<file path="config.mk">
export PLATFORM = asap7
export DESIGN_NAME = mmp_fifo_drain
export DESIGN_NICKNAME = d
export VERILOG_FILES = /design/src/rtl/mmp_pkg.sv /design/src/rtl/mmp_tick_timer.sv /design/src/rtl/mmp_fifo_drain.sv
export SDC_FILE = /design/constraint.sdc
export NUM_CORES = 1
export LEC_CHECK = 0
export BUFFER_PORTS_ARGS = -buffer_cell BUFx4_ASAP7_75t_R
export CORE_MARGIN = 1.5
export CORE_UTILIZATION = 55
export CORNER = BC
export CTS_BUF_LIST = BUFx2_ASAP7_75t_R BUFx4_ASAP7_75t_R BUFx8_ASAP7_75t_R
export DETAILED_ROUTE_END_ITERATION = 6
export PLACE_DENSITY = 0.77
export SYNTH_ARGS = -nofsm -noshare
export SYNTH_HDL_FRONTEND = slang
export SYNTH_SLANG_ARGS = --single-unit
</file>
<file path="constraint.sdc">
# times in ps, capacitances in fF
create_clock -name i_CLK -period 530 [get_ports i_CLK]
set_input_delay 106 -clock i_CLK [delete_from_list [all_inputs] [get_ports i_CLK]]
set_output_delay 106 -clock i_CLK [all_outputs]
set_load 5 [all_outputs]
</file>
<file path="src/rtl/mmp_pkg.sv">
// Shared definitions for the MMP command FIFO drain: op codes, word field
// positions, FSM state encoding and default bus timing.
package mmp_pkg;

  localparam logic [1:0] OP_OPLL  = 2'b00;
  localparam logic [1:0] OP_PSG   = 2'b01;
  localparam logic [1:0] OP_SCC   = 2'b10;
  localparam logic [1:0] OP_DELAY = 2'b11;

  // 24-bit command word layout; [21:16] carries nothing we use
  localparam int OP_MSB  = 23;
  localparam int OP_LSB  = 22;
  localparam int REG_MSB = 15;
  localparam int REG_LSB = 8;
  localparam int DAT_MSB = 7;
  localparam int DAT_LSB = 0;
  localparam int CNT_MSB = 15;
  localparam int CNT_LSB = 0;

  localparam int unsigned WR_PULSE_DEF   = 4;
  localparam int unsigned ADDR_WAIT_DEF  = 12;
  localparam int unsigned DATA_WAIT_DEF  = 84;
  localparam int unsigned DELAY_UNIT_DEF = 27;

  typedef enum logic [2:0] {
    ST_IDLE   = 3'd0,
    ST_POP    = 3'd1,
    ST_LOAD   = 3'd2,
    ST_A_WR   = 3'd3,
    ST_A_WAIT = 3'd4,
    ST_D_WR   = 3'd5,
    ST_D_WAIT = 3'd6,
    ST_DLY    = 3'd7
  } state_e;

  // Chip select for a write op; the delay op selects no chip
  function automatic logic [2:0] cs_onehot(input logic [1:0] op);
    logic [2:0] cs;
    case (op)
      OP_OPLL: cs = 3'b001;
      OP_PSG:  cs = 3'b010;
      OP_SCC:  cs = 3'b100;
      default: cs = 3'b000;
    endcase
    return cs;
  endfunction

endpackage

</file>
<file path="src/rtl/mmp_tick_timer.sv">
// Prescaled down-counter. Loading sets the tick count and the prescale;
// o_last is high during the final cycle of count*prescale cycles that
// follow the load edge, so the owner leaves its state on that cycle.
module mmp_tick_timer (
  input  logic        i_CLK,
  input  logic        i_RST,
  input  logic        i_load,
  input  logic [15:0] i_count,
  input  logic [15:0] i_prescale,
  output logic        o_last
);

  logic [15:0] presc_q, presc_d;
  logic [15:0] pre_q, pre_d;
  logic [15:0] cnt_q, cnt_d;

  // Reload on request, otherwise count prescale cycles per tick down to zero
  always_comb begin
    presc_d = presc_q;
    pre_d   = pre_q;
    cnt_d   = cnt_q;
    if (i_load) begin
      presc_d = i_prescale;
      pre_d   = i_prescale - 16'd1;
      cnt_d   = i_count;
    end else if (cnt_q != 16'd0) begin
      if (pre_q == 16'd0) begin
        cnt_d = cnt_q - 16'd1;
        pre_d = presc_q - 16'd1;
      end else begin
        pre_d = pre_q - 16'd1;
      end
    end
  end

  // Counter registers
  always_ff @(posedge i_CLK) begin
    if (i_RST) begin
      presc_q <= '0;
      pre_q   <= '0;
      cnt_q   <= '0;
    end else begin
      presc_q <= presc_d;
      pre_q   <= pre_d;
      cnt_q   <= cnt_d;
    end
  end

  assign o_last = (cnt_q == 16'd1) && (pre_q == 16'd0);

endmodule

</file>
<file path="src/rtl/mmp_fifo_drain.sv">
// Pop side of the MMP command FIFO: fetches one word at a time and turns it
// into a paced two-phase chip write (address, then data) or a timed delay.
//
// state   | meaning
// IDLE    | waiting for enable and a non-empty FIFO
// POP     | one-cycle pop strobe
// LOAD    | capture FIFO read data, decode op
// A_WR    | address phase, o_WR high
// A_WAIT  | address recovery, o_WR low
// D_WR    | data phase, o_WR high
// D_WAIT  | data recovery, o_WR low
// DLY     | count*DELAY_UNIT idle cycles
module mmp_fifo_drain
  import mmp_pkg::*;
#(
  parameter int unsigned WR_PULSE   = WR_PULSE_DEF,
  parameter int unsigned ADDR_WAIT  = ADDR_WAIT_DEF,
  parameter int unsigned DATA_WAIT  = DATA_WAIT_DEF,
  parameter int unsigned DELAY_UNIT = DELAY_UNIT_DEF
) (
  input  logic        i_CLK,
  input  logic        i_RST,
  input  logic        i_ENABLE,
  input  logic        i_EMPTY,
  output logic        o_POP_S,
  input  logic [23:0] i_POP_DT,
  output logic [2:0]  o_CS,
  output logic        o_A0,
  output logic        o_WR,
  output logic [7:0]  o_DO,
  output logic        o_BUSY
);

  localparam logic [15:0] WR_PULSE_C   = 16'(WR_PULSE);
  localparam logic [15:0] ADDR_WAIT_C  = 16'(ADDR_WAIT);
  localparam logic [15:0] DATA_WAIT_C  = 16'(DATA_WAIT);
  localparam logic [15:0] DELAY_UNIT_C = 16'(DELAY_UNIT);

  state_e      state_q, state_d;
  logic [1:0]  op_q, op_d;
  logic [15:0] body_q, body_d;
  logic        pop_q, pop_d;
  logic [2:0]  cs_q, cs_d;
  logic        a0_q, a0_d;
  logic        wr_q, wr_d;
  logic [7:0]  dout_q, dout_d;
  logic        busy_q, busy_d;

  logic        tmr_load;
  logic [15:0] tmr_count;
  logic [15:0] tmr_prescale;
  logic        tmr_last;

  logic        unused_pop_bits;
  assign unused_pop_bits = ^i_POP_DT[21:16];

  mmp_tick_timer u_timer (
    .i_CLK      (i_CLK),
    .i_RST      (i_RST),
    .i_load     (tmr_load),
    .i_count    (tmr_count),
    .i_prescale (tmr_prescale),
    .o_last     (tmr_last)
  );

  // Next state, next registered outputs and timer loads, decided together so
  // every output changes on the same edge as the state it belongs to
  always_comb begin
    state_d      = state_q;
    op_d         = op_q;
    body_d       = body_q;
    pop_d        = 1'b0;
    cs_d         = cs_q;
    a0_d         = a0_q;
    wr_d         = wr_q;
    dout_d       = dout_q;
    tmr_load     = 1'b0;
    tmr_count    = 16'd0;
    tmr_prescale = 16'd1;
    case (state_q)
      ST_IDLE: begin
        if (i_ENABLE && !i_EMPTY) begin
          state_d = ST_POP;
          pop_d   = 1'b1;
        end
      end
      ST_POP: state_d = ST_LOAD;
      ST_LOAD: begin
        op_d   = i_POP_DT[OP_MSB:OP_LSB];
        body_d = i_POP_DT[CNT_MSB:CNT_LSB];
        if (op_d == OP_DELAY) begin
          if (body_d == 16'd0) begin
            state_d = ST_IDLE;
          end else begin
            state_d      = ST_DLY;
            tmr_load     = 1'b1;
            tmr_count    = body_d;
            tmr_prescale = DELAY_UNIT_C;
          end
        end else begin
          state_d   = ST_A_WR;
          cs_d      = cs_onehot(op_d);
          a0_d      = 1'b0;
          dout_d    = i_POP_DT[REG_MSB:REG_LSB];
          wr_d      = 1'b1;
          tmr_load  = 1'b1;
          tmr_count = WR_PULSE_C;
        end
      end
      ST_A_WR: begin
        if (tmr_last) begin
          tmr_load = 1'b1;
          if (ADDR_WAIT_C != 16'd0) begin
            state_d   = ST_A_WAIT;
            wr_d      = 1'b0;
            tmr_count = ADDR_WAIT_C;
          end else begin
            // zero recovery: address pulse runs straight into data pulse
            state_d   = ST_D_WR;
            a0_d      = 1'b1;
            dout_d    = body_q[DAT_MSB:DAT_LSB];
            tmr_count = WR_PULSE_C;
          end
        end
      end
      ST_A_WAIT: begin
        if (tmr_last) begin
          state_d   = ST_D_WR;
          a0_d      = 1'b1;
          dout_d    = body_q[DAT_MSB:DAT_LSB];
          wr_d      = 1'b1;
          tmr_load  = 1'b1;
          tmr_count = WR_PULSE_C;
        end
      end
      ST_D_WR: begin
        if (tmr_last) begin
          wr_d = 1'b0;
          if (DATA_WAIT_C != 16'd0) begin
            state_d   = ST_D_WAIT;
            tmr_load  = 1'b1;
            tmr_count = DATA_WAIT_C;
          end else begin
            state_d = ST_IDLE;
            cs_d    = 3'b000;
          end
        end
      end
      ST_D_WAIT: begin
        if (tmr_last) begin
          state_d = ST_IDLE;
          cs_d    = 3'b000;
        end
      end
      ST_DLY: begin
        if (tmr_last) state_d = ST_IDLE;
      end
      default: state_d = ST_IDLE;
    endcase
    busy_d = (state_d != ST_IDLE);
  end

  // FSM state, captured word and registered bus outputs
  always_ff @(posedge i_CLK) begin
    if (i_RST) begin
      state_q <= ST_IDLE;
      op_q    <= '0;
      body_q  <= '0;
      pop_q   <= 1'b0;
      cs_q    <= '0;
      a0_q    <= 1'b0;
      wr_q    <= 1'b0;
      dout_q  <= '0;
      busy_q  <= 1'b0;
    end else begin
      state_q <= state_d;
      op_q    <= op_d;
      body_q  <= body_d;
      pop_q   <= pop_d;
      cs_q    <= cs_d;
      a0_q    <= a0_d;
      wr_q    <= wr_d;
      dout_q  <= dout_d;
      busy_q  <= busy_d;
    end
  end

  assign o_POP_S = pop_q;
  assign o_CS    = cs_q;
  assign o_A0    = a0_q;
  assign o_WR    = wr_q;
  assign o_DO    = dout_q;
  assign o_BUSY  = busy_q;

endmodule

</file>
==> key figures <==
Worst setup path
  • WS Path Type: reg2reg
  • Critical Path Source Type: register
  • RR Endpoint: o_DO[3]
  • CP Capture Point: o_DO[3]
  • R2R setup slack: 253 ps
  • Worst Path Arrival: 319 ps
  • Crit path largest cell delay: 66 ps
  • CP required: 572 ps
  • Crit-path cells: NAND2x1, OR2x2, AO31x2, OA21x2, OR3x1, AOI211x1
  • Slowest library cell on the worst path: DFFHQNx1
  • Nature of the critical path endpoint: register
  • Worst reg2reg path startpoint: state_q[2]
  • Depth of the most critical reg-to-reg path: 6
  • Worst Setup SP: state_q[2]
  • Max FO, Critical Path: 18

Finish
  • # nets final: 445
  • P&R area growth vs syn: 8.951%
  • Most frequent cells in the layout: 60 x DFFHQNx1, 37 x INVx1, 36 x BUFx4
  • Antenna diodes: 0
  • Utilization after layout: 62.45%
  • Share of layout cells above drive strength 1: 38.86%
  • Fillers: 504
  • Most common cell after layout, fill and taps aside: DFFHQNx1

Die
  • Die Ht: 12.81 um
  • I/O pin count: 43
  • DIE WIDTH: 12.81 um
  • Core footprint: 92.36 um^2
  • Rows: 35
  • Starting Density: 57.32%
  • Die area: 164.1 um^2

Yosys
  • Synth top area share: 33.05%
  • XOR/XNOR Fraction of Synth Area: 5.756%
  • Ys Warns: 1
  • Avg Cell Area, Syn: 0.1334 um^2
  • Asr flop ratio synth: 0%
  • Seq/Total Area, Yosys: 33.05%
  • Post-synthesis instance area: 52.94 um^2
  • Synth Instances: 397
  • Syn Nets: 425
  • Compound-Gate Fraction of Synth Area: 25.36%
  • Netlist cell types: 42
  • Adder-Cell Fraction of Synth Area: 0%
  • #FFs+latches synth: 60
  • Main combinational cell family by area after synthesis: simple AND/OR/NAND/NOR gates
  • Main synth FF type: DFFHQNx1
  • Simple-Gate Fraction of Synth Area: 28.15%
  • Cell taking the most area after synthesis: DFFHQNx1
  • Area contributors post-synth: DFFHQNx1 33%, OA211x2 5.7%, NAND2x1 5.1%

Clocking
  • Number of gates resized after cts: 0
  • CTS sink cnt: 60
  • Cts bufs inserted: 9
  • Clk Latency, worst-skew pair: 47 ps
  • Root buffer cell: BUFx2
  • CTS Hold Buffers Added: 0
  • CTS tree: done
  • CTS clk-pin slew, worst paths: 28 ps
  • H-tree levels: 3
  • Postcts setup bufs: 0
  • CTS max path bufs: 2

Pwr
  • Worst VDD drop: 0.004363 V
  • Part of the power in registers: 31.1%
  • Clock share of power: 11.1%
  • Part of the power in combinational logic: 57.8%
  • Sw Ratio: 40.47%
  • Int Pwr: 570.5 uW
  • Leak: 0.03622 uW
  • PwrDens: 16610 nW/um^2
  • Net switching power: 387.8 uW

Route
  • Routed via count: 3693
  • Drt via density: 7.506
  • DRT iter0 DRCs: 80
  • DRC viols: 0
  • Antenna-violating nets left: 0
  • WL/cell: 2.039 um
  • DRT Wirelength: 1.003 mm
  • Drt first pass iters: 4

GRT
  • Vias in the first global route: 3526
  • First-pass GRT wire length: 1.630 mm
  • Total GRT Usage: 7.476%
  • Largest net degree at the start of global routing: 27
  • Total gr overflow: 0

STA
  • Fmax: 3613 MHz
  • Finish-stage setup viols: 0
  • Slew Limit Fails: 0
  • Worst-margin pin slew: 110.2 ps
  • Min Tclk post-route: 276.8 ps
  • Final hold vios: 0
  • RSZ-0062 raised after global routing: no
  • Fin crit share: 52.23%
  • Relative slew margins: 65.56%
  • Worst Clk Skew: 4.810 ps
  • Post-route setup TNS: 0 ps

Placed design
  • I/O Buffers: 36
  • GPL Wtd Cong: 0.5651
  • Final HPWL DP: 729.1 um

Run
  • Max Cap Violations: 0

Worst hold path
  • Min-delay worst type: reg2reg

Run status
  • Status: finished clean
==> Yosys cell counts (all sizes together), types with 3 or more instances <==
| master | n |
|---|---|
| AND5 | 12 |
| AO21 | 16 |
| OR3 | 9 |
| OA21 | 15 |
| XNOR2 | 13 |
| AND4 | 20 |
| OAI22 | 3 |
| AO32 | 5 |
| NOR2 | 13 |
| OA211 | 26 |
| AND2 | 27 |
| OR4 | 6 |
| OR2 | 7 |
| AOI211 | 10 |
| INV | 37 |
| DFFHQN | 60 |
| AND3 | 19 |
| AOI21 | 13 |
| NAND2 | 32 |
| AOI221 | 8 |
| XOR2 | 6 |
| BUF | 27 |
==> power by group through the flow <==
stage	logic [uW]	clock network [uW]	registers (uW)
after floorplan	564	0	290
after global routing	575	112	302
after global placement	547	0	305
after CTS	553	107	298
after detailed placement	549	0	306
final	554	106	298
==> cell families after synthesis <==
kind of cell,Yosys count
xor+xnor,19
buf+inv,64
simple gates,149
flops,60
compound gates,105
==> how the worst min path moves through the flow <==
stage                  from       to  slack (ps)  cells after the start
floorplan           o_DO[0]  o_DO[0]          39                      1
global placement    o_DO[5]  o_DO[5]          40                      1
detailed placement  o_DO[4]  o_DO[4]          40                      1
CTS                 o_DO[4]  o_DO[4]          42                      1
global route        o_DO[5]  o_DO[5]          44                      1
finish              o_DO[4]  o_DO[4]          41                      1
==> critical path, delay by kind of cell (launching register included) <==
family / cells / cell delay, ps
AO/OA/AOI/OAI: 3 / 90
AND/OR/NAND/NOR: 3 / 111
flip-flops: 1 / 66
==> metrics by stage <==
stage	hold slack [ps]	cell area (um^2)	std cells	power, uW	setup WS, ps
global placement	40.15	56.21	476	851.6	226.0
finish	41.37	57.68	492	958.3	253.2
CTS	41.65	57.68	492	957.6	256.4
global route	44.24	57.68	492	988.7	244.0
detailed placement	40.14	56.21	476	855.0	226.8
floorplan	39.04	52.94	397	853.6	259.5
==> cell type report <==
class | instances | area (um^2) | area share [%]
Tap cell | 70 | 2.041 | 3.539
Clock inverter | 7 | 0.8165 | 1.416
Sequential cell | 60 | 17.50 | 30.33
Timing Repair Buffer | 36 | 3.674 | 6.370
Clock buffer | 9 | 0.6561 | 1.138
Inverter | 37 | 1.618 | 2.806
Multi-Input combinational cell | 273 | 31.38 | 54.40
==> sequential cells by signal, indices dropped and copies added (netlist names) <==
name / cells
u_timer.presc_q: 2
u_timer.pre_q: 16
o_A0: 1
o_WR: 1
o_CS: 3
o_DO: 8
o_BUSY: 1
state_q: 3
o_POP_S: 1
body_q: 8
u_timer.cnt_q: 16
==> metal layers <==
| metal | wire length (um) | track usage (%) |
|---|---|---|
| M2 | 390 | 16.21 |
| M3 | 493 | 15.31 |
| M4 | 82 | 2.201 |
| M5 | 37 | 2.536 |
| M6 | 0 | 0 |
| M7 | 0 | 0 |
Note: power is estimated with default switching activity, not from simulation.
